This run uses the ASAP7 PDK with modified .lib files. The gates' delay, capacitance and power values were changed, so the results differ from those of the original ASAP7. The other PDK files (.lef, .gds, wire RC) are unchanged.

## config.mk

```make
export PLATFORM = asap7
export DESIGN_NAME = uart_baud_gen_flat
export DESIGN_NICKNAME = d
export VERILOG_FILES = /design/src/rtl/uart_baud_gen_if.sv /design/src/rtl/uart_baud_gen.sv /design/src/flat_wrapper.sv
export SDC_FILE = /design/constraint.sdc
export NUM_CORES = 1
export LEC_CHECK = 0
export BUFFER_PORTS_ARGS = -buffer_cell BUFx2_ASAP7_75t_R
export CORE_AREA = 1.2 1.2 11.1 11.3
export CORNER = WC
export CTS_CLUSTER_SIZE = 30
export DETAILED_ROUTE_END_ITERATION = 10
export DIE_AREA = 0 0 12.3 12.5
export PLACE_DENSITY = 0.84
export REMOVE_ABC_BUFFERS = 1
export SYNTH_ARGS = -nofsm -noshare
export SYNTH_HDL_FRONTEND = slang
export SYNTH_SLANG_ARGS = --single-unit
export WC_NLDM_LIB_FILES = /design/modified/asap7sc7p5t_AO_RVT_SS_nldm_211120.lib /design/modified/asap7sc7p5t_INVBUF_RVT_SS_nldm_220122.lib /design/modified/asap7sc7p5t_OA_RVT_SS_nldm_211120.lib /design/modified/asap7sc7p5t_SIMPLE_RVT_SS_nldm_211120.lib /design/modified/asap7sc7p5t_SEQ_RVT_SS_nldm_220123.lib
```

## constraint.sdc

```tcl
# times in ps, capacitances in fF
create_clock -name clk -period 615 [get_ports clk]
set_clock_uncertainty 5 [all_clocks]
set_input_delay 30.75 -clock clk [delete_from_list [all_inputs] [get_ports clk]]
set_output_delay 30.75 -clock clk [all_outputs]
set_load 5 [all_outputs]
```

## src/rtl/uart_baud_gen_if.sv

```systemverilog
// Control/status bundle for the UART baud tick generator.
// The master side issues control (enable, divisor load, resync).
// The slave side (the generator) returns tick strobes and status.
interface uart_baud_gen_if #(
  parameter int DIV_WIDTH  = 16,
  parameter int OVERSAMPLE = 16
);
  localparam int PH_W = $clog2(OVERSAMPLE);

  logic                 en;
  logic [DIV_WIDTH-1:0] div_in;
  logic                 div_load;
  logic                 resync;
  logic                 os_tick;
  logic                 baud_tick;
  logic [PH_W-1:0]      os_phase;
  logic [DIV_WIDTH-1:0] div_active;
  logic                 div_err;

  modport master (
    output en, div_in, div_load, resync,
    input  os_tick, baud_tick, os_phase, div_active, div_err
  );

  modport slave (
    input  en, div_in, div_load, resync,
    output os_tick, baud_tick, os_phase, div_active, div_err
  );
endinterface

```

## src/rtl/uart_baud_gen.sv

```systemverilog
// Baud-rate tick generator for the UART datapath.
// Produces single-cycle enables rather than a derived clock:
//  - os_tick every div_active clocks, for RX oversampling.
//  - baud_tick once per OVERSAMPLE os_ticks, for TX shifting.
// A divisor change is held pending until a period boundary, so no period is cut short.
// resync restarts the prescaler with the phase at mid-bit, aligning sampling to an RX start edge.
module uart_baud_gen #(
  parameter int DIV_WIDTH   = 16,
  parameter int DEFAULT_DIV = 27,
  parameter int OVERSAMPLE  = 16
) (
  input  logic              clk,
  input  logic              rst,
  uart_baud_gen_if.slave    bus
);

  localparam int PH_W = $clog2(OVERSAMPLE);

  localparam logic [DIV_WIDTH-1:0] DIV_RST   = DIV_WIDTH'(DEFAULT_DIV);
  localparam logic [PH_W-1:0]      PH_MID    = PH_W'(OVERSAMPLE / 2);
  localparam logic [PH_W-1:0]      PH_LAST   = PH_W'(OVERSAMPLE - 1);

  // A divisor below 2 would leave no room for a non-tick cycle.
  function automatic logic div_legal(input logic [DIV_WIDTH-1:0] d);
    return (d >= DIV_WIDTH'(2));
  endfunction

  logic [DIV_WIDTH-1:0] pc_q, pc_d;
  logic [PH_W-1:0]      phase_q, phase_d;
  logic [DIV_WIDTH-1:0] div_q, div_d;
  logic [DIV_WIDTH-1:0] pend_q, pend_d;
  logic                 pend_vld_q, pend_vld_d;
  logic                 os_tick_q, os_tick_d;
  logic                 baud_tick_q, baud_tick_d;
  logic                 div_err_q, div_err_d;

  logic                 wrap_s;
  logic                 load_ok_s;
  logic                 apply_s;

  assign wrap_s    = (pc_q == (div_q - DIV_WIDTH'(1)));
  assign load_ok_s = bus.div_load & div_legal(bus.div_in);
  // Divisor changes are taken only where the current period is finished or abandoned.
  // That is: at a wrap, at resync, or while frozen, since no wrap will come while frozen.
  assign apply_s   = bus.resync | ~bus.en | wrap_s;

  // Prescaler, oversample phase and tick strobes.
  always_comb begin
    pc_d        = pc_q;
    phase_d     = phase_q;
    os_tick_d   = 1'b0;
    baud_tick_d = 1'b0;
    if (bus.resync) begin
      pc_d    = '0;
      phase_d = PH_MID;
    end else if (bus.en) begin
      if (wrap_s) begin
        pc_d        = '0;
        os_tick_d   = 1'b1;
        phase_d     = phase_q + PH_W'(1);
        baud_tick_d = (phase_q == PH_LAST);
      end else begin
        pc_d = pc_q + DIV_WIDTH'(1);
      end
    end else begin
      pc_d    = pc_q;
      phase_d = phase_q;
    end
  end

  // Divisor pending/apply logic and illegal-load reporting.
  always_comb begin
    div_d      = div_q;
    pend_d     = pend_q;
    pend_vld_d = pend_vld_q;
    div_err_d  = bus.div_load & ~div_legal(bus.div_in);
    if (apply_s) begin
      // A load arriving on the boundary edge itself governs the very next period.
      if (load_ok_s) begin
        div_d      = bus.div_in;
        pend_vld_d = 1'b0;
      end else if (pend_vld_q) begin
        div_d      = pend_q;
        pend_vld_d = 1'b0;
      end else begin
        div_d      = div_q;
      end
    end else begin
      if (load_ok_s) begin
        pend_d     = bus.div_in;
        pend_vld_d = 1'b1;
      end else begin
        pend_d     = pend_q;
      end
    end
  end

  // State registers with synchronous reset overriding resync and pending loads.
  always_ff @(posedge clk) begin
    if (rst) begin
      pc_q        <= '0;
      phase_q     <= '0;
      div_q       <= DIV_RST;
      pend_q      <= '0;
      pend_vld_q  <= 1'b0;
      os_tick_q   <= 1'b0;
      baud_tick_q <= 1'b0;
      div_err_q   <= 1'b0;
    end else begin
      pc_q        <= pc_d;
      phase_q     <= phase_d;
      div_q       <= div_d;
      pend_q      <= pend_d;
      pend_vld_q  <= pend_vld_d;
      os_tick_q   <= os_tick_d;
      baud_tick_q <= baud_tick_d;
      div_err_q   <= div_err_d;
    end
  end

  assign bus.os_tick    = os_tick_q;
  assign bus.baud_tick  = baud_tick_q;
  assign bus.os_phase   = phase_q;
  assign bus.div_active = div_q;
  assign bus.div_err    = div_err_q;

endmodule

```

## src/flat_wrapper.sv

```systemverilog
// flat-port wrapper written by rule: the top's interface ports become plain ports
module uart_baud_gen_flat 
#(
  parameter int DIV_WIDTH   = 16,
  parameter int DEFAULT_DIV = 27,
  parameter int OVERSAMPLE  = 16
)
  (clk, rst, bus_en, bus_div_in, bus_div_load, bus_resync, bus_os_tick, bus_baud_tick, bus_os_phase, bus_div_active, bus_div_err);
  uart_baud_gen_if #(.DIV_WIDTH(DIV_WIDTH), .OVERSAMPLE(OVERSAMPLE)) bus_i ();
  input  logic clk;
  input  logic rst;
  input wire logic [$bits(bus_i.en)-1:0] bus_en;
  input wire logic [$bits(bus_i.div_in)-1:0] bus_div_in;
  input wire logic [$bits(bus_i.div_load)-1:0] bus_div_load;
  input wire logic [$bits(bus_i.resync)-1:0] bus_resync;
  output wire logic [$bits(bus_i.os_tick)-1:0] bus_os_tick;
  output wire logic [$bits(bus_i.baud_tick)-1:0] bus_baud_tick;
  output wire logic [$bits(bus_i.os_phase)-1:0] bus_os_phase;
  output wire logic [$bits(bus_i.div_active)-1:0] bus_div_active;
  output wire logic [$bits(bus_i.div_err)-1:0] bus_div_err;
  assign bus_i.en = bus_en;
  assign bus_i.div_in = bus_div_in;
  assign bus_i.div_load = bus_div_load;
  assign bus_i.resync = bus_resync;
  assign bus_os_tick = bus_i.os_tick;
  assign bus_baud_tick = bus_i.baud_tick;
  assign bus_os_phase = bus_i.os_phase;
  assign bus_div_active = bus_i.div_active;
  assign bus_div_err = bus_i.div_err;
  uart_baud_gen #(.DIV_WIDTH(DIV_WIDTH), .DEFAULT_DIV(DEFAULT_DIV), .OVERSAMPLE(OVERSAMPLE)) u_core (.clk(clk), .rst(rst), .bus(bus_i));
endmodule
```

## asap7_excerpts/config.mk

```make
# Some lines of asap7/config.mk
# A value set with ?= is a default, which the design's own settings replace.
export DONT_USE_CELLS          = *x1p*_ASAP7* *xp*_ASAP7*
export DONT_USE_CELLS          += SDF* ICG*
export IO_PLACER_H             ?= M4
export IO_PLACER_V             ?= M5
export MIN_ROUTING_LAYER       ?= M2
export MIN_CLK_ROUTING_LAYER   ?= M4
export MAX_ROUTING_LAYER       ?= M7
```

## asap7_excerpts/tech.lef

```lef
# Some lines of asap7/lef/asap7_tech_1x_201209.lef
LAYER M1
  TYPE ROUTING ;
  DIRECTION VERTICAL ;
  PITCH 0.036 ;
  WIDTH 0.018 ;
END M1
LAYER M2
  TYPE ROUTING ;
  DIRECTION HORIZONTAL ;
  WIDTH 0.018 ;
  PITCH 0.045 0.036 ;
END M2
LAYER M3
  TYPE ROUTING ;
  DIRECTION VERTICAL ;
  PITCH 0.036 ;
  WIDTH 0.018 ;
END M3
LAYER M4
  TYPE ROUTING ;
  DIRECTION HORIZONTAL ;
  PITCH 0.048 ;
  WIDTH 0.024 ;
END M4
LAYER M5
  TYPE ROUTING ;
  DIRECTION VERTICAL ;
  PITCH 0.048 ;
  WIDTH 0.024 ;
END M5
LAYER M6
  TYPE ROUTING ;
  DIRECTION HORIZONTAL ;
  PITCH 0.064 ;
  WIDTH 0.032 ;
END M6
LAYER M7
  TYPE ROUTING ;
  DIRECTION VERTICAL ;
  PITCH 0.064 ;
  WIDTH 0.032 ;
  TYPE ROUTING ;
  DIRECTION VERTICAL ;
END M7
# Some lines of asap7/lef/asap7sc7p5t_28_R_1x_220121a.lef
SITE asap7sc7p5t
  CLASS CORE ;
  SIZE 0.054 BY 0.270 ;
END asap7sc7p5t
```

## asap7_excerpts/setRC.tcl

```tcl
# Some lines of asap7/setRC.tcl
# Resistance in kohm and capacitance in fF, per um of wire. Final timing uses extracted values instead.
set_layer_rc -layer M2 -resistance 4.62311E-02 -capacitance 1.84542E-01
set_layer_rc -layer M3 -resistance 3.63251E-02 -capacitance 1.53955E-01
set_layer_rc -layer M4 -resistance 2.03083E-02 -capacitance 1.89434E-01
set_layer_rc -layer M5 -resistance 1.93005E-02 -capacitance 1.71593E-01
set_layer_rc -layer M6 -resistance 1.18619E-02 -capacitance 1.76146E-01
set_layer_rc -layer M7 -resistance 1.25311E-02 -capacitance 1.47030E-01
set_wire_rc -signal -resistance 3.23151E-02 -capacitance 1.73323E-01
set_wire_rc -clock -resistance 5.13971E-02 -capacitance 1.44549E-01
```

## asap7_excerpts/modified/cells.lib

```liberty
/* Modified .lib (not the original ASAP7 values) */
/* An excerpt, not the whole library; the values are the modified ones that the flow read. It holds,
   for a selection of cell families, the type with the most total area after synthesis of run 1.
   Some cells of the worst setup path after synthesis of run 1 are included. Some of that path's
   arcs have their delay table, with only the index points near the path's slews and loads. Of an
   arc's conditions, only those that set its delay on the path are kept. Further tables are
   examples, with their first few index points only. Units and nominal conditions, the same in each
   file, are given once. Everything else is left out. */
/* /design/modified/asap7sc7p5t_AO_RVT_SS_nldm_211120.lib (modified) */
library (asap7sc7p5t_AO_RVT_SS_nldm_211120) {
  delay_model : table_lookup;
  capacitive_load_unit (1,ff);
  leakage_power_unit : "1pW";
  time_unit : "1ps";
  voltage_unit : "1V";
  nom_voltage : 0.63;
  lu_table_template (delay_template_7x7_x1) {
    variable_1 : input_net_transition;
    variable_2 : total_output_net_capacitance;
  }
  cell (AO21x1_ASAP7_75t_R) {
    area : 0.08748;
    leakage_power () {
      value : 957.342;
    }
    pin (Y) {
      direction : output;
      function : "(A1 * A2) + (B)";
      max_capacitance : 46.08;
      timing () {
        related_pin : "A1";
        timing_sense : positive_unate;
        timing_type : combinational;
        cell_rise (delay_template_7x7_x1) {
          index_1 ("5, 10");
          index_2 ("0.72, 1.44, 2.88");
          values ( \
            "22.568, 27.3703, 36.218", \
            "23.7228, 28.528, 37.3744" \
          );
        }
      }
    }
    pin (A1) {
      direction : input;
      capacitance : 0.668858;
    }
    pin (A2) {
      direction : input;
      capacitance : 0.686728;
    }
    pin (B) {
      direction : input;
      capacitance : 0.687883;
    }
  }
}
/* /design/modified/asap7sc7p5t_INVBUF_RVT_SS_nldm_220122.lib (modified) */
library (asap7sc7p5t_INVBUF_RVT_SS_nldm_211120) {
  lu_table_template (delay_template_7x7_x1) {
    variable_1 : input_net_transition;
    variable_2 : total_output_net_capacitance;
  }
  cell (BUFx2_ASAP7_75t_R) {
    area : 0.0729;
    leakage_power () {
      value : 1169.26;
    }
    pin (Y) {
      direction : output;
      function : "A";
      max_capacitance : 92.16;
    }
    pin (A) {
      direction : input;
      capacitance : 0.62806;
    }
  }
  cell (BUFx3_ASAP7_75t_R) {
    area : 0.08748;
    pin (Y) {
      direction : output;
      function : "A";
      max_capacitance : 92.16;
      timing () {
        related_pin : "A";
        timing_sense : positive_unate;
        timing_type : combinational;
        cell_fall (delay_template_7x7_x1) {
          index_1 ("20, 40");
          index_2 ("2.88, 5.76");
          values ( \
            "43.854, 51.2608", \
            "52.9283, 60.3631" \
          );
        }
      }
    }
    pin (A) {
      direction : input;
      capacitance : 0.728757;
    }
  }
  cell (INVx1_ASAP7_75t_R) {
    area : 0.04374;
    leakage_power () {
      value : 537.44;
    }
    pin (Y) {
      direction : output;
      function : "!A";
      max_capacitance : 46.08;
      timing () {
        related_pin : "A";
        timing_sense : negative_unate;
        timing_type : combinational;
        cell_rise (delay_template_7x7_x1) {
          index_1 ("5, 10");
          index_2 ("0.72, 1.44, 2.88");
          values ( \
            "12.8175, 18.8641, 30.8035", \
            "15.1001, 21.1884, 33.1415" \
          );
        }
      }
    }
    pin (A) {
      direction : input;
      capacitance : 0.613492;
    }
  }
}
/* /design/modified/asap7sc7p5t_OA_RVT_SS_nldm_211120.lib (modified) */
library (asap7sc7p5t_OA_RVT_SS_nldm_211120) {
  lu_table_template (delay_template_7x7_x1) {
    variable_1 : input_net_transition;
    variable_2 : total_output_net_capacitance;
  }
  power_lut_template (power_template_7x7_x1) {
    variable_1 : input_transition_time;
    variable_2 : total_output_net_capacitance;
  }
  cell (OA211x2_ASAP7_75t_R) {
    area : 0.11664;
    leakage_power () {
      value : 2042.7;
    }
    pin (Y) {
      direction : output;
      function : "(A1 * B * C) + (A2 * B * C)";
      max_capacitance : 92.16;
      internal_power () {
        related_pin : "C";
        when : "(!A1 * A2 * B)";
        rise_power (power_template_7x7_x1) {
          index_1 ("5, 10, 20");
          index_2 ("1.44, 2.88, 5.76");
          values ( \
            "0.14132, 0.145023, 0.150289", \
            "0.140655, 0.14437, 0.149684", \
            "0.139485, 0.143495, 0.148735" \
          );
        }
      }
    }
    pin (A1) {
      direction : input;
      capacitance : 0.420842;
    }
    pin (A2) {
      direction : input;
      capacitance : 0.447705;
    }
    pin (B) {
      direction : input;
      capacitance : 0.339396;
    }
    pin (C) {
      direction : input;
      capacitance : 0.348895;
    }
  }
  cell (OA21x2_ASAP7_75t_R) {
    area : 0.10206;
    pin (Y) {
      direction : output;
      function : "(A1 * B) + (A2 * B)";
      max_capacitance : 92.16;
      timing () {
        related_pin : "A2";
        timing_sense : positive_unate;
        timing_type : combinational;
        cell_fall (delay_template_7x7_x1) {
          index_1 ("40, 80");
          index_2 ("2.88, 5.76, 11.52");
          values ( \
            "53.7907, 62.5714, 78.314", \
            "64.7922, 74.084, 89.9117" \
          );
        }
      }
    }
    pin (A1) {
      direction : input;
      capacitance : 0.477095;
    }
    pin (A2) {
      direction : input;
      capacitance : 0.504919;
    }
    pin (B) {
      direction : input;
      capacitance : 0.494395;
    }
  }
}
/* /design/modified/asap7sc7p5t_SIMPLE_RVT_SS_nldm_211120.lib (modified) */
library (asap7sc7p5t_SIMPLE_RVT_SS_nldm_211120) {
  lu_table_template (delay_template_7x7_x1) {
    variable_1 : input_net_transition;
    variable_2 : total_output_net_capacitance;
  }
  power_lut_template (power_template_7x7_x1) {
    variable_1 : input_transition_time;
    variable_2 : total_output_net_capacitance;
  }
  cell (AND2x2_ASAP7_75t_R) {
    area : 0.08748;
    pin (Y) {
      direction : output;
      function : "(A * B)";
      max_capacitance : 92.16;
      timing () {
        related_pin : "A";
        timing_sense : positive_unate;
        timing_type : combinational;
        cell_fall (delay_template_7x7_x1) {
          index_1 ("20, 40");
          index_2 ("1.44, 2.88");
          values ( \
            "40.8371, 46.3965", \
            "49.5043, 55.0429" \
          );
        }
      }
    }
    pin (A) {
      direction : input;
      capacitance : 0.434071;
    }
    pin (B) {
      direction : input;
      capacitance : 0.475676;
    }
  }
  cell (AND5x1_ASAP7_75t_R) {
    area : 0.11664;
    leakage_power () {
      value : 868.728;
    }
    pin (Y) {
      direction : output;
      function : "(A * B * C * D * E)";
      max_capacitance : 368.64;
    }
    pin (A) {
      direction : input;
      capacitance : 0.466593;
    }
    pin (B) {
      direction : input;
      capacitance : 0.420093;
    }
    pin (C) {
      direction : input;
      capacitance : 0.418809;
    }
    pin (D) {
      direction : input;
      capacitance : 0.41853;
    }
    pin (E) {
      direction : input;
      capacitance : 0.455409;
    }
  }
  cell (NAND2x1_ASAP7_75t_R) {
    area : 0.08748;
    leakage_power () {
      value : 499.751;
    }
    pin (Y) {
      direction : output;
      function : "(!A) + (!B)";
      max_capacitance : 46.08;
      timing () {
        related_pin : "A";
        timing_sense : negative_unate;
        timing_type : combinational;
        cell_rise (delay_template_7x7_x1) {
          index_1 ("5, 10");
          index_2 ("0.72, 1.44, 2.88");
          values ( \
            "16.6058, 21.8713, 32.1804", \
            "18.4298, 23.7405, 34.0924" \
          );
        }
      }
    }
    pin (A) {
      direction : input;
      capacitance : 1.07288;
    }
    pin (B) {
      direction : input;
      capacitance : 1.07236;
    }
  }
  cell (NOR2x1_ASAP7_75t_R) {
    area : 0.08748;
    leakage_power () {
      value : 1257.85;
    }
    pin (Y) {
      direction : output;
      function : "(!A * !B)";
      max_capacitance : 46.08;
      timing () {
        related_pin : "A";
        timing_sense : negative_unate;
        timing_type : combinational;
        cell_rise (delay_template_7x7_x1) {
          index_1 ("5, 10");
          index_2 ("0.72, 1.44, 2.88");
          values ( \
            "17.9887, 23.9873, 35.8536", \
            "20.0941, 26.1372, 38.0523" \
          );
        }
      }
    }
    pin (A) {
      direction : input;
      capacitance : 1.12825;
    }
    pin (B) {
      direction : input;
      capacitance : 1.14678;
    }
  }
  cell (OR4x1_ASAP7_75t_R) {
    area : 0.10206;
    leakage_power () {
      value : 733.394;
    }
    pin (Y) {
      direction : output;
      function : "(A) + (B) + (C) + (D)";
      max_capacitance : 46.08;
    }
    pin (A) {
      direction : input;
      capacitance : 0.653706;
    }
    pin (B) {
      direction : input;
      capacitance : 0.601658;
    }
    pin (C) {
      direction : input;
      capacitance : 0.596907;
    }
    pin (D) {
      direction : input;
      capacitance : 0.619436;
    }
  }
  cell (OR5x2_ASAP7_75t_R) {
    area : 0.13122;
    pin (Y) {
      direction : output;
      function : "(A) + (B) + (C) + (D) + (E)";
      max_capacitance : 92.16;
      timing () {
        related_pin : "B";
        timing_sense : positive_unate;
        timing_type : combinational;
        cell_fall (delay_template_7x7_x1) {
          index_1 ("20, 40, 80");
          index_2 ("2.88, 5.76");
          values ( \
            "85.7497, 97.7189", \
            "89.2377, 101.195", \
            "96.9988, 108.954" \
          );
        }
      }
    }
    pin (A) {
      direction : input;
      capacitance : 0.569206;
    }
    pin (B) {
      direction : input;
      capacitance : 0.509846;
    }
    pin (C) {
      direction : input;
      capacitance : 0.507897;
    }
    pin (D) {
      direction : input;
      capacitance : 0.510663;
    }
    pin (E) {
      direction : input;
      capacitance : 0.555215;
    }
  }
  cell (XNOR2x2_ASAP7_75t_R) {
    area : 0.16038;
    leakage_power () {
      value : 2722.37;
    }
    pin (Y) {
      direction : output;
      function : "(A * B) + (!A * !B)";
      max_capacitance : 92.16;
      timing () {
        related_pin : "A";
        timing_sense : negative_unate;
        timing_type : combinational;
        when : "!B";
        cell_fall (delay_template_7x7_x1) {
          index_1 ("10, 20, 40, 80");
          index_2 ("1.44, 2.88");
          values ( \
            "64.6017, 71.4653", \
            "68.8324, 75.6844", \
            "76.4124, 83.2476", \
            "87.2505, 94.1297" \
          );
        }
      }
      internal_power () {
        related_pin : "B";
        when : "!A";
        rise_power (power_template_7x7_x1) {
          index_1 ("5, 10");
          index_2 ("1.44, 2.88, 5.76");
          values ( \
            "0.398519, 0.404205, 0.409709", \
            "0.394872, 0.400439, 0.405964" \
          );
        }
      }
    }
    pin (A) {
      direction : input;
      capacitance : 1.21796;
    }
    pin (B) {
      direction : input;
      capacitance : 1.15937;
    }
  }
}
/* /design/modified/asap7sc7p5t_SEQ_RVT_SS_nldm_220123.lib (modified) */
library (asap7sc7p5t_SEQ_RVT_SS_nldm_220123) {
  lu_table_template (delay_template_7x7) {
    variable_1 : input_net_transition;
    variable_2 : total_output_net_capacitance;
  }
  power_lut_template (passive_power_template_7x1) {
    variable_1 : input_transition_time;
  }
  cell (DFFHQNx1_ASAP7_75t_R) {
    area : 0.2916;
    leakage_power () {
      value : 2014.87;
    }
    pin (QN) {
      direction : output;
      function : "IQN";
      max_capacitance : 46.08;
      timing () {
        related_pin : "CLK";
        timing_sense : non_unate;
        timing_type : rising_edge;
        cell_rise (delay_template_7x7) {
          index_1 ("5, 10");
          index_2 ("2.88, 5.76");
          values ( \
            "73.9088, 91.4311", \
            "75.4092, 92.9285" \
          );
        }
      }
    }
    pin (CLK) {
      direction : input;
      capacitance : 0.513634;
      internal_power () {
        when : "(!D * !QN)";
        fall_power (passive_power_template_7x1) {
          index_1 ("5, 10, 20");
          values ( \
            "0.428737, 0.426739, 0.422847" \
          );
        }
      }
    }
    pin (D) {
      direction : input;
      capacitance : 0.603435;
    }
    ff (IQN,IQNN) {
      clocked_on : "CLK";
      next_state : "!D";
    }
  }
}
```

Results with the modified .lib:
* After elaboration in Yosys (flattened, before gate mapping) *
Index checks and enable logic that the tools add are counted.

storage, ports and cells
  register bits = 56
  memory bits (read-only) = 0
  memories kept = 0
  input bits = 21
  bits in writable memories = 0
  latch bits = 0
  output and inout bits = 23
  word-level logic and storage cells = 41

operators by class
  eq/ne operators = 2
  bitwise operators = 8
  shift operators = 0
  multipliers = 0
  muxes and demuxes = 7
  order comparisons = 1
  add/sub/neg operators = 3
  divide/modulo/power cells = 0
  reductions and logical operators = 11

operator list
  cell                                                                    number
  16-bit two-way mux                                                      3
  16-bit by 1-bit adder with 16-bit output, second input constant         1
  16-bit equality test                                                    1
  16-bit by 2-bit >= comparator with 1-bit output, second input constant  1
  16-bit by 1-bit subtractor with 16-bit output, second input constant    1
  4-bit two-way mux                                                       3
  2-bit AND reduction                                                     4
  2-bit nonzero test                                                      3
  4-bit by 1-bit adder with 4-bit output, second input constant           1
  4-bit equality test, second input constant                              1
  1-bit NOT                                                               4
  2-bit OR reduction                                                      2
  4-bit OR reduction                                                      1
  3-bit OR reduction                                                      1
  1-bit AND                                                               2
  1-bit bitwise OR                                                        2
  1-bit two-way mux                                                       1

* Longest topological paths before layout *
Gate-level depths: netlist of run 1.

  depth in word-level cells = 5
  gate-level depth with buffers = 10
  gate-level depth less buffers = 7

* Worst setup path before layout of run 1 *
No wires, ideal clock.

  path kind = reg-to-reg
  from = register u_core.div_q[1] (netlist: u_core.bus.div_active[1])
  to = register u_core.pc_q[0]
  buffers on the path = 2
  cell stages (with the launch flop) = 10
  data arrival time = 667.5 ps
  data required time = 602.3 ps
  clock period less this slack = 680.2 ps
  setup slack = -65.2 ps
  cell sequence = DFFHQNx1 AND4x2 BUFx6f AND3x1 XNOR2x2 OR5x1 OR5x2 OA21x2 BUFx3 AND2x2

between the ends
  longest elaborated chain between the ends = 3

RTL lines
  item                                           line                  text
  from (decl)                                    uart_baud_gen.sv:30   logic [DIV_WIDTH-1:0] div_q, div_d;
  from (signal assigned)                         uart_baud_gen.sv:112  div_q <= div_d;
  16-bit by 1-bit subtractor with 16-bit output  uart_baud_gen.sv:41   assign wrap_s = (pc_q == (div_q - DIV_WIDTH'(1)));
  16-bit equality test                           uart_baud_gen.sv:41
  16-bit two-way mux                             uart_baud_gen.sv:57   if (wrap_s) begin
  to (signal assigned)                           uart_baud_gen.sv:110  pc_q <= pc_d;
  to (decl)                                      uart_baud_gen.sv:28   logic [DIV_WIDTH-1:0] pc_q, pc_d;

No other way between the ends.
A chain may end at the register's enable or synchronous reset.

* Worst setup path in the final report of run 1 *
  from = register u_core.div_q[0] (netlist: u_core.bus.div_active[0])
  to = register u_core.pend_q[11]

between the ends
  longest elaborated chain between the ends = 5

RTL lines
  item                                           line                  text
  16-bit by 1-bit subtractor with 16-bit output  uart_baud_gen.sv:41
  16-bit equality test                           uart_baud_gen.sv:41
  1-bit bitwise OR                               uart_baud_gen.sv:45   assign apply_s = bus.resync | ~bus.en | wrap_s;
  1-bit NOT (no line)                            -
  2-bit AND reduction (no line)                  -
  to (signal assigned)                           uart_baud_gen.sv:113  pend_q <= pend_d;
  to (decl)                                      uart_baud_gen.sv:31   logic [DIV_WIDTH-1:0] pend_q, pend_d;

No other way between the ends.

* Use of the excerpt's cells after synthesis of run 1 *
instances and area
  library cell      number  area of all instances (um^2)
  DFFHQNx1          56      16.330
  OA211x2           29      3.383
  XNOR2x2           17      2.726
  NOR2x1            31      2.712
  NAND2x1           29      2.537
  AO21x1            26      2.274
  AND5x1            18      2.100
  AND2x2            18      1.575
  INVx1             32      1.400
  BUFx2             17      1.239
  OR4x1             9       0.919
  OA21x2            3       0.306
  OR5x2             2       0.262
  BUFx3             2       0.175
  other types (19)  106     12.685
  all cells         395     50.622

* Worst setup path after synthesis of run 1, arc by arc *
No wires, ideal clock.

launch
  path kind = reg-to-reg
  clock arrival at the launching flip-flop = 0.0 ps

arc by arc
  library cell  arc        edge in and out  input slew (ps)  fanout  load (fF)  cell delay (ps)
  DFFHQNx1      CLK -> QN  rise -> rise     0.0              7       5.14       86.2
  AND4x2        B -> Y     rise -> rise     73.8             5       3.31       88.2
  BUFx6f        A -> Y     rise -> rise     47.5             10      7.49       52.7
  AND3x1        B -> Y     rise -> rise     32.5             1       1.22       51.9
  XNOR2x2       A -> Y     rise -> fall     33.0             3       2.26       77.7
  OR5x1         B -> Y     fall -> fall     28.3             1       0.51       62.3
  OR5x2         B -> Y     fall -> fall     22.5             10      4.54       93.1
  OA21x2        A2 -> Y    fall -> fall     47.7             7       3.92       59.1
  BUFx3         A -> Y     fall -> fall     31.7             10      4.78       54.1
  AND2x2        A -> Y     fall -> fall     30.9             1       0.60       42.3

at the end point
  data arrival time = 667.5 ps
  data required time = 602.3 ps
  setup slack = -65.2 ps

Results with the modified .lib:
==> results of run 1 <==
[metrics by stage]
step,total power [W],hold WS (ps)
finish,0.000184,6.39
detailed placement,0.000130,91.2
CTS,0.000183,4.77
floorplan,0.000118,24.2
global placement,0.000130,89.7
global route,0.000188,4.88
[critical path: cells and delay by family (launching register included)]
family,cells,cell delay (ps)
xor+xnor,1,80
buf+inv,1,56
compound gates,1,35
simple gates,5,387
flops,1,93
[cell families after synthesis]
logic type / Yosys count / share of synthesized area
AO/OA/AOI/OAI: 90 / 0.197
flip-flops: 56 / 0.323
AND/OR/NAND/NOR: 165 / 0.322
buffers and inverters: 56 / 0.0694
XOR/XNOR: 28 / 0.0890
[worst paths after layout]
path / endpoint / cells after the start / slack [ps]
worst min-delay path: u_core.bus.os_phase[1]$_SDFFE_PP0P_ / 4 / 6
worst max register to register: u_core.pend_q[11]$_SDFFE_PP0P_ / 8 / -39
worst min register to register: u_core.bus.os_phase[3]$_SDFFE_PP0P_ / 2 / 89
worst max-delay path: u_core.pend_q[11]$_SDFFE_PP0P_ / 8 / -39
[power groups by stage]
stage | sequential [W] | combinational (W) | clock, W
2_1_floorplan | 0.0000909 | 0.0000274 | 0
3_3_place_gp | 0.0000896 | 0.0000402 | 0
3_5_place_dp | 0.0000896 | 0.0000407 | 0
4_1_cts | 0.0000875 | 0.0000450 | 0.0000508
5_1_grt | 0.0000880 | 0.0000472 | 0.0000529
6_report | 0.0000877 | 0.0000454 | 0.0000506
[area by class of cell]
cell class	count	share of cell area
clock buffer	6	0.0101
clock inverter	2	0.0108
inverter	32	0.0228
multi-input combinational	284	0.501
sequential	56	0.263
tap	72	0.0339
timing repair buffer	124	0.158
[cell usage after synthesis (2+ instances only)]
cell type,count,area share
AND2x2,18,0.031
AND3x1,20,0.035
AND4x1,3,0.0060
AND4x2,7,0.016
AND5x1,18,0.041
AND5x2,2,0.012
AO21x1,26,0.045
AO21x2,6,0.012
AOI211x1,5,0.017
AOI21x1,10,0.023
BUFx2,17,0.024
BUFx3,2,0.0035
BUFx6f,4,0.012
DFFHQNx1,56,0.32
INVx1,32,0.028
NAND2x1,29,0.050
NOR2x1,31,0.054
NOR3x1,2,0.0063
OA211x2,29,0.067
OA21x2,3,0.0060
OAI21x1,10,0.023
OR2x2,7,0.012
OR3x1,8,0.014
OR4x1,9,0.018
OR5x1,7,0.016
OR5x2,2,0.0052
XNOR2x2,17,0.054
XOR2x2,10,0.032
[state kept, by name, summed over array words and instances (netlist names)]
signal                 count
u_core.pend_q             16
u_core.bus.baud_tick       1
u_core.pc_q               16
u_core.bus.div_err         1
u_core.bus.os_tick         1
u_core.pend_vld_q          1
u_core.bus.os_phase        4
u_core.bus.div_active     16
[metal layers]
metal	global-route usage	vias to the layer above	routed length, microns	share of wire
M7	0	-	0	0
M6	0	0	1	0.00093
M5	0.0161	2	26	0.024
M4	0.0214	34	98	0.092
M3	0.180	274	550	0.51
M2	0.190	2179	392	0.37
M1	-	1630	-	-
[repair_timing]
item                       4_1_cts  5_1_grt
hold endpoints to repair        26        0
gates resized for setup          6        1
setup endpoints to repair       50       51
pin swaps                        9        2
setup buffers                    4        0
cloned                           2        0
hold buffers                    42        0
==> results.ini, run 1 <==
[sta]
fin_ws_ps=-39.2
min_period_ps=654
finalSetupViolations=50
worstMarginPinSlew_ps=180
max_freq_mhz=1530
drv_slew=0
rsz0062_at_grt=true
slew_headroom=0.437
hold_viol=0
fin_crit_sh=1.06
finalSetupTns_ps=-1204

[pwr]
p_int_w=0.000121
peakVddDrop_mv=1.28
power_density_nw_per_um2=2960
clock_power_share=0.275
sw_frac_of_total=0.338
combPwrFrac=0.247
p_sw_w=0.0000621
leakage_nw=562
p_seq_frac=0.478

[layout]
antenna_cells=0
fill_cells=475
fin_cells=576
multi_input_area_sq_um=31.1
finalCoreUtilization=0.649
final_nets=524
final_common_cell=BUFx2
final_cell_mix=113 x BUFx2, 56 x DFFHQNx1, 31 x INVx1, 31 x NOR2x1
drive_above_1_share=0.468
design_area_sq_um=62.0
syn2layout_area_growth_pct=22.5
register_area_sq_um=16.3

[synth]
ys_seq_elements=56
async_flop_share=0
syn-mean-instance-area_sq_um=0.128
ys_types=33
synth_area_sq_um=50.6
ys_seq_area_frac=0.323
synth_cells=395
synth_top_flop_cell=DFFHQNx1
yosysWarnings=1

[floorplan]
fp.coreArea_sq_um=95.5
die_x_microns=12.3
fp.dieH_microns=12.5
pin_count=44
die_area_sq_um=154
rows=36
initial_core_util=0.530

[place]
dpl.hpwl_microns=740
post_dp_cell_area_sq_um=56.7
dp_cells=520
io_buffers=43
place_congestion=0.556
pre_cts_ws_ps=-20.6

[clock_network]
clk_latency_ps=140
max-clock-path-buffers=2
cts-root-buf=BUFx2
cts_sinks=56
cts_tree=done
numCtsBuffers=5
clkSlewWorstSetupHoldPaths_ps=131
h-tree-depth=2

[global_route]
grt_use_total=0.0847
grt_pass1_wl_mm=1.74
grt_pass1_vias=3793
gr-total-overflow=0
grt_max_degree=37

[drt]
first_iter_violations=95
wl_per_cell_microns=1.86
vias=4119
routed_wirelength_mm=1.07
drc=0
antenna_left=0
drt_pass1_iterations=3
vias_per_cell=7.15

[run]
drv_cap=0

[setup_path]
crit_path_start_kind=flop
cp_data_required_time_ps=754
worstSetupPathType=reg2reg
worstPathCellList=AND4x2, AND5x2, XNOR2x2, OR5x1, OR5x2, BUFx6f, AND5x1, AO21x1
r2r-start=u_core.bus.div_active[0]$_SDFFE_PP1P_
worst_ep_arrival_time_ps=793
crit_path_start=u_core.bus.div_active[0]$_SDFFE_PP1P_
worst_path_largest_cell_delay_ps=94
cpMaxStageDelayCell=AND4x2
crit_fanout=17
endpoint_kind=flop

[status]
outcome=finished, violations left
violations=negative setup slack

[min_path]
hp-class=in2reg
hold_start=bus_resync

(Power assumes the default switching activity.)
==> inputs of run 2 (changes only) <==
--- a/config.mk
+++ b/config.mk
@@ -6,12 +6,12 @@
 export NUM_CORES = 1
 export LEC_CHECK = 0
 export BUFFER_PORTS_ARGS = -buffer_cell BUFx2_ASAP7_75t_R
-export CORE_AREA = 1.2 1.2 11.1 11.3
+export CORE_AREA = 1.2 1.2 13 9.7
 export CORNER = WC
 export CTS_CLUSTER_SIZE = 30
 export DETAILED_ROUTE_END_ITERATION = 10
-export DIE_AREA = 0 0 12.3 12.5
-export PLACE_DENSITY = 0.84
+export DIE_AREA = 0 0 14.2 10.9
+export PLACE_DENSITY_LB_ADDON = 0.25
 export REMOVE_ABC_BUFFERS = 1
 export SYNTH_ARGS = -nofsm -noshare
 export SYNTH_HDL_FRONTEND = slang
Results with the modified .lib:
==> run 2 against run 1 <==
Effect of this change:
- the run still ends with negative setup slack unresolved
- power is 3.3% lower
- critical path type unchanged
- via count decreased by 2.0%
- sequential power down 1%
- wire length fell by 2.5%
- non-clock buffer count shrank 16
- register-to-register slack improved by 15 ps
- critical path depth decreased by 1
==> results.ini, run 2 (same netlist as run 1, synthesis figures left out) <==
[clock_network]
cts_tree=done
clk_latency_ps=123
max-clock-path-buffers=2
numCtsBuffers=5
h-tree-depth=2
clkSlewWorstSetupHoldPaths_ps=67
cts-root-buf=BUFx4
cts_sinks=56

[pwr]
leakage_nw=552
power.total_w=0.000178
power_density_nw_per_um2=2960
peakVddDrop_mv=1.15

[global_route]
grt_use_total=0.0824
busiest_layer=M2
grt_max_degree=37
use_m4=0.0206
gr-total-overflow=0
groute.layer.m2.usage=0.222
grt_pass1_wl_mm=1.69
grt_pass1_vias=3671
grtUsagem3=0.142

[floorplan]
fp.coreArea_sq_um=94.9
pin_count=44
die_area_sq_um=155
die_x_microns=14.2
initial_core_util=0.533
rows=30
fp.dieH_microns=10.9

[drt]
wl_m2_microns=454
dr_wl_m3_microns=454
routed_wirelength_mm=1.04
wl_per_cell_microns=1.91
antenna_left=0
drt_pass1_iterations=4
drc=0
vias_per_cell=7.38
wl_m4_microns=108
first_iter_violations=37
vias=4037

[setup_path]
crit_fanout=16
crit_path_end=u_core.pc_q[10]$_SDFFE_PP0P_
endpoint_kind=flop
r2r-end=u_core.pc_q[10]$_SDFFE_PP0P_
crit_path_start=u_core.bus.div_active[3]$_SDFFE_PP1P_
r2r_cells=7
reg2reg_slack_ps=-24
crit_path_start_kind=flop
cp_data_required_time_ps=732
worstSetupPathType=reg2reg
r2r-start=u_core.bus.div_active[3]$_SDFFE_PP1P_
worst_ep_arrival_time_ps=755

[sta]
finalSetupViolations=50
fin_ws_ps=-23.8
slew_headroom=0.380
max_freq_mhz=1570
fin_crit_sh=1.04
hold_viol=0
rsz0062_at_grt=true
min_period_ps=639
whs_ps=7.28
worstMarginPinSlew_ps=198
drv_slew=0

[layout]
fill_cells=518
final_common_cell=BUFx2
drive_above_1_share=0.452
finalCoreUtilization=0.632
antenna_cells=0
multi_input_area_sq_um=31.1
final_nets=507
syn2layout_area_growth_pct=18.6
final_cell_mix=91 x BUFx2, 56 x DFFHQNx1, 32 x INVx1
register_area_sq_um=16.3

[run]
drv_cap=0

[place]
place_congestion=0.554
io_buffers=43
dpl.hpwl_microns=767

[status]
outcome=finished, violations left
violations=negative setup slack

[min_path]
hp-class=in2reg

run 2: stage by stage:
stage	setup WS, ps	setup TNS, ps	instance area [sq um]	cells
final	-23.8	-693	60.0	547
after global routing	-38.4	-1476	60.0	547
after CTS	-17.5	-344	59.6	544
after detailed placement	-17.0	-387	56.6	512
after global placement	-9.70	-176	56.6	512
after floorplan	-71.4	-3284	48.5	371
run 2: worst min-delay path by stage:
stage / start / end / slack (ps) / depth (start not counted)
finish: bus_div_in[0] / u_core.pend_q[0]$_SDFFE_PP0P_ / 7 / 4
global route: bus_div_in[5] / u_core.pend_q[5]$_SDFFE_PP0P_ / 4 / 4
CTS: bus_div_in[6] / u_core.pend_q[6]$_SDFFE_PP0P_ / 7 / 4
detailed placement: bus_resync / u_core.bus.os_phase[2]$_SDFFE_PP0P_ / 91 / 3
global placement: bus_resync / u_core.bus.os_phase[2]$_SDFFE_PP0P_ / 91 / 3
floorplan: rst / u_core.bus.os_phase[3]$_SDFFE_PP0P_ / 24 / 1
run 2: critical path, cell delays in order, from the launching register on:
cell	delay [ps]
DFFHQNx1	79
AND4x2	94
AND5x2	79
XNOR2x2	79
OR5x1	71
OR5x2	92
OA21x2	76
AND2x2	55
run 2: what timing repair did:
| action | 4_1_cts | 5_1_grt |
|---|---|---|
| gates cloned | 0 | 2 |
| hold buffers | 22 | 0 |
| endpoints found under the setup margin | 48 | 53 |
| pin swaps | 7 | 6 |
| setup buffers | 2 | 1 |
| gates resized for setup | 6 | 8 |
| endpoints found under the hold margin | 21 | 0 |
run 2: final cells by class:
cell class | instances | share of cell area
Inverter | 32 | 0.0236
Sequential cell | 56 | 0.272
Clock buffer | 6 | 0.0119
Multi-Input combinational cell | 283 | 0.518
Clock inverter | 2 | 0.00219
Tap cell | 60 | 0.0291
Timing Repair Buffer | 108 | 0.144
run 2: report_power, final:
group	leakage (nW)	total [W]	internal [W]	switching, W
Sequential	94.6	0.0000864	0.0000837	0.00000260
Combinational	449	0.0000437	0.0000194	0.0000239
Clock	9.09	0.0000474	0.0000168	0.0000306
Total	552	0.000178	0.000120	0.0000571
run 2: per-layer routing:
layer  vias to the layer above  part of all wire
M2                        2158              0.43
M7                           -                 0
M4                          28              0.10
M5                           0             0.024
M6                           0                 0
M3                         258              0.43
M1                        1593                 -
==> inputs of run 3 (changes only) <==
--- a/config.mk
+++ b/config.mk
@@ -11,9 +11,12 @@
 export CTS_CLUSTER_SIZE = 30
 export DETAILED_ROUTE_END_ITERATION = 10
 export DIE_AREA = 0 0 14.2 10.9
+export GPL_ROUTABILITY_DRIVEN = 0
+export HOLD_SLACK_MARGIN = 6.0
 export PLACE_DENSITY_LB_ADDON = 0.25
 export REMOVE_ABC_BUFFERS = 1
 export SYNTH_ARGS = -nofsm -noshare
 export SYNTH_HDL_FRONTEND = slang
 export SYNTH_SLANG_ARGS = --single-unit
+export TNS_END_PERCENT = 10
 export WC_NLDM_LIB_FILES = /design/modified/asap7sc7p5t_AO_RVT_SS_nldm_211120.lib /design/modified/asap7sc7p5t_INVBUF_RVT_SS_nldm_220122.lib /design/modified/asap7sc7p5t_OA_RVT_SS_nldm_211120.lib /design/modified/asap7sc7p5t_SIMPLE_RVT_SS_nldm_211120.lib /design/modified/asap7sc7p5t_SEQ_RVT_SS_nldm_220123.lib
Results with the modified .lib:
==> run 3 against run 2 <==
Effect of this change:
- the flow still finishes with violations (negative setup slack)
- maximum frequency up 0.61%
- die area unchanged
- clock power about the same
- sequential share of layout area about the same
- critical path depth up 1
- critical endpoint unchanged
- largest cell class unchanged
- largest power group unchanged
==> results.ini, run 3 (same netlist as run 1, synthesis figures left out) <==
[min_path]
hp-class=in2reg

[run]
drv_cap=0

[global_route]
grt_pass1_wl_mm=1.69
grt_use_total=0.0825
grt_max_degree=37
use_m4=0.0206
grtUsagem3=0.141
grt_pass1_vias=3665
busiest_layer=M2
groute.layer.m2.usage=0.223
gr-total-overflow=0

[clock_network]
cts_tree=done
h-tree-depth=2
clk_latency_ps=125
cts_sinks=56
clkSlewWorstSetupHoldPaths_ps=69
max-clock-path-buffers=2
numCtsBuffers=5
cts-root-buf=BUFx4

[setup_path]
worstPathCellList=AND4x2, BUFx6f, AND2x2, XNOR2x2, OR5x1, OR5x2, OA21x2, AND2x2
crit_path_start=u_core.bus.div_active[3]$_SDFFE_PP1P_
critPathTopFamily=simple AND/OR/NAND/NOR gates
reg2reg_slack_ps=-20
r2r-end=u_core.pc_q[10]$_SDFFE_PP0P_
cpMaxStageDelayCell=AND4x2
crit_path_end=u_core.pc_q[10]$_SDFFE_PP0P_
endpoint_kind=flop
crit_fanout=16
worst_ep_arrival_time_ps=752
worst_path_largest_cell_delay_ps=93
cpMostUsedCell=AND2x2
worstSetupPathType=reg2reg
r2r-start=u_core.bus.div_active[3]$_SDFFE_PP1P_
cp_data_required_time_ps=732
crit_path_start_kind=flop
path_buf_inv=1
path_depth=8
r2r_cells=8

[drt]
drt_pass1_iterations=4
first_iter_violations=69
drc=0
antenna_left=0
vias_per_cell=7.36
wl_per_cell_microns=1.90
vias=4046
routed_wirelength_mm=1.04

[floorplan]
rows=30
fp.dieH_microns=10.9
initial_core_util=0.533
die_x_microns=14.2
fp.coreArea_sq_um=94.9
die_area_sq_um=155
pin_count=44

[sta]
max_freq_mhz=1570
fin_crit_sh=1.03
hold_viol=0
slew_headroom=0.376
fin_ws_ps=-19.9
worstMarginPinSlew_ps=200
rsz0062_at_grt=true
finalSetupViolations=45
drv_slew=0
min_period_ps=635

[layout]
final_cell_mix=98 x BUFx2, 56 x DFFHQNx1, 32 x INVx1
fin_cells=550
final_nets=510
drive_above_1_share=0.455
finalCoreUtilization=0.633
antenna_cells=0
syn2layout_area_growth_pct=18.7
design_area_sq_um=60.1
final_common_cell=BUFx2

[pwr]
power_density_nw_per_um2=2950
leakage_nw=549
peakVddDrop_mv=1.13

[place]
post_dp_cell_area_sq_um=56.6
pre_cts_ws_ps=-17.0
dpl.hpwl_microns=767
dp_cells=512
io_buffers=43

[status]
outcome=finished, violations left
violations=negative setup slack

-- run 3: cell types whose count changed in the layout (fill, tap and decap cells not counted), sizes merged --
cell  before  now
BUF      114  117
-- run 3: power breakdown --
part,switching [W],leakage [nW],internal (W)
sequential,0.00000259,94.6,0.0000837
combinational,0.0000240,446,0.0000193
clock,0.0000306,9.09,0.0000168
-- run 3: per-stage QoR --
step	TNS (ps)	hold WS [ps]	total power [W]
after global routing	-1296	6.10	0.000182
final	-478	8.33	0.000177
after detailed placement	-387	91.4	0.000131
after floorplan	-3284	24.2	0.000118
after CTS	-286	6.81	0.000177
after global placement	-176	91.4	0.000131
-- run 3: final cells by class --
type	count	area (sq um)
clock buffer	6	0.714
clock inverter	2	0.131
fill	507	34.8
inverter	32	1.41
multi-input combinational	283	31.1
sequential	56	16.3
tap	60	1.75
timing repair buffer	111	8.66
-- run 3: timing repair --
action | in CTS | in global routing
setup endpoints to repair | 48 | 53
cloned | 0 | 1
hold buffers | 23 | 4
pin swaps | 9 | 7
gates resized for setup | 5 | 2
setup buffers | 1 | 1
hold endpoints to repair | 22 | 4
-- run 3: per-layer routing --
layer / vias up / routed length [microns]
M7: - / 0
M4: 29 / 99
M3: 228 / 454
M2: 2190 / 462
M5: 0 / 26
M1: 1599 / -
M6: 0 / 0
-- run 3: tightest hold or removal path, stage by stage --
cell and delay, ps:
BUFx2 31, BUFx2 41, AND5x1 38, AO21x1 25
-- run 3: worst min path at each step --
| stage | from | endpoint | slack [ps] | depth (start not counted) |
|---|---|---|---|---|
| 4_1_cts | bus_div_in[6] | u_core.pend_q[6]$_SDFFE_PP0P_ | 7 | 4 |
| 5_1_grt | bus_div_in[2] | u_core.pend_q[2]$_SDFFE_PP0P_ | 6 | 4 |
| 2_1_floorplan | rst | u_core.bus.os_phase[3]$_SDFFE_PP0P_ | 24 | 1 |
| 3_3_place_gp | bus_resync | u_core.bus.os_phase[2]$_SDFFE_PP0P_ | 91 | 3 |
| 6_report | bus_div_in[2] | u_core.pend_q[2]$_SDFFE_PP0P_ | 8 | 4 |
| 3_5_place_dp | bus_resync | u_core.bus.os_phase[2]$_SDFFE_PP0P_ | 91 | 3 |
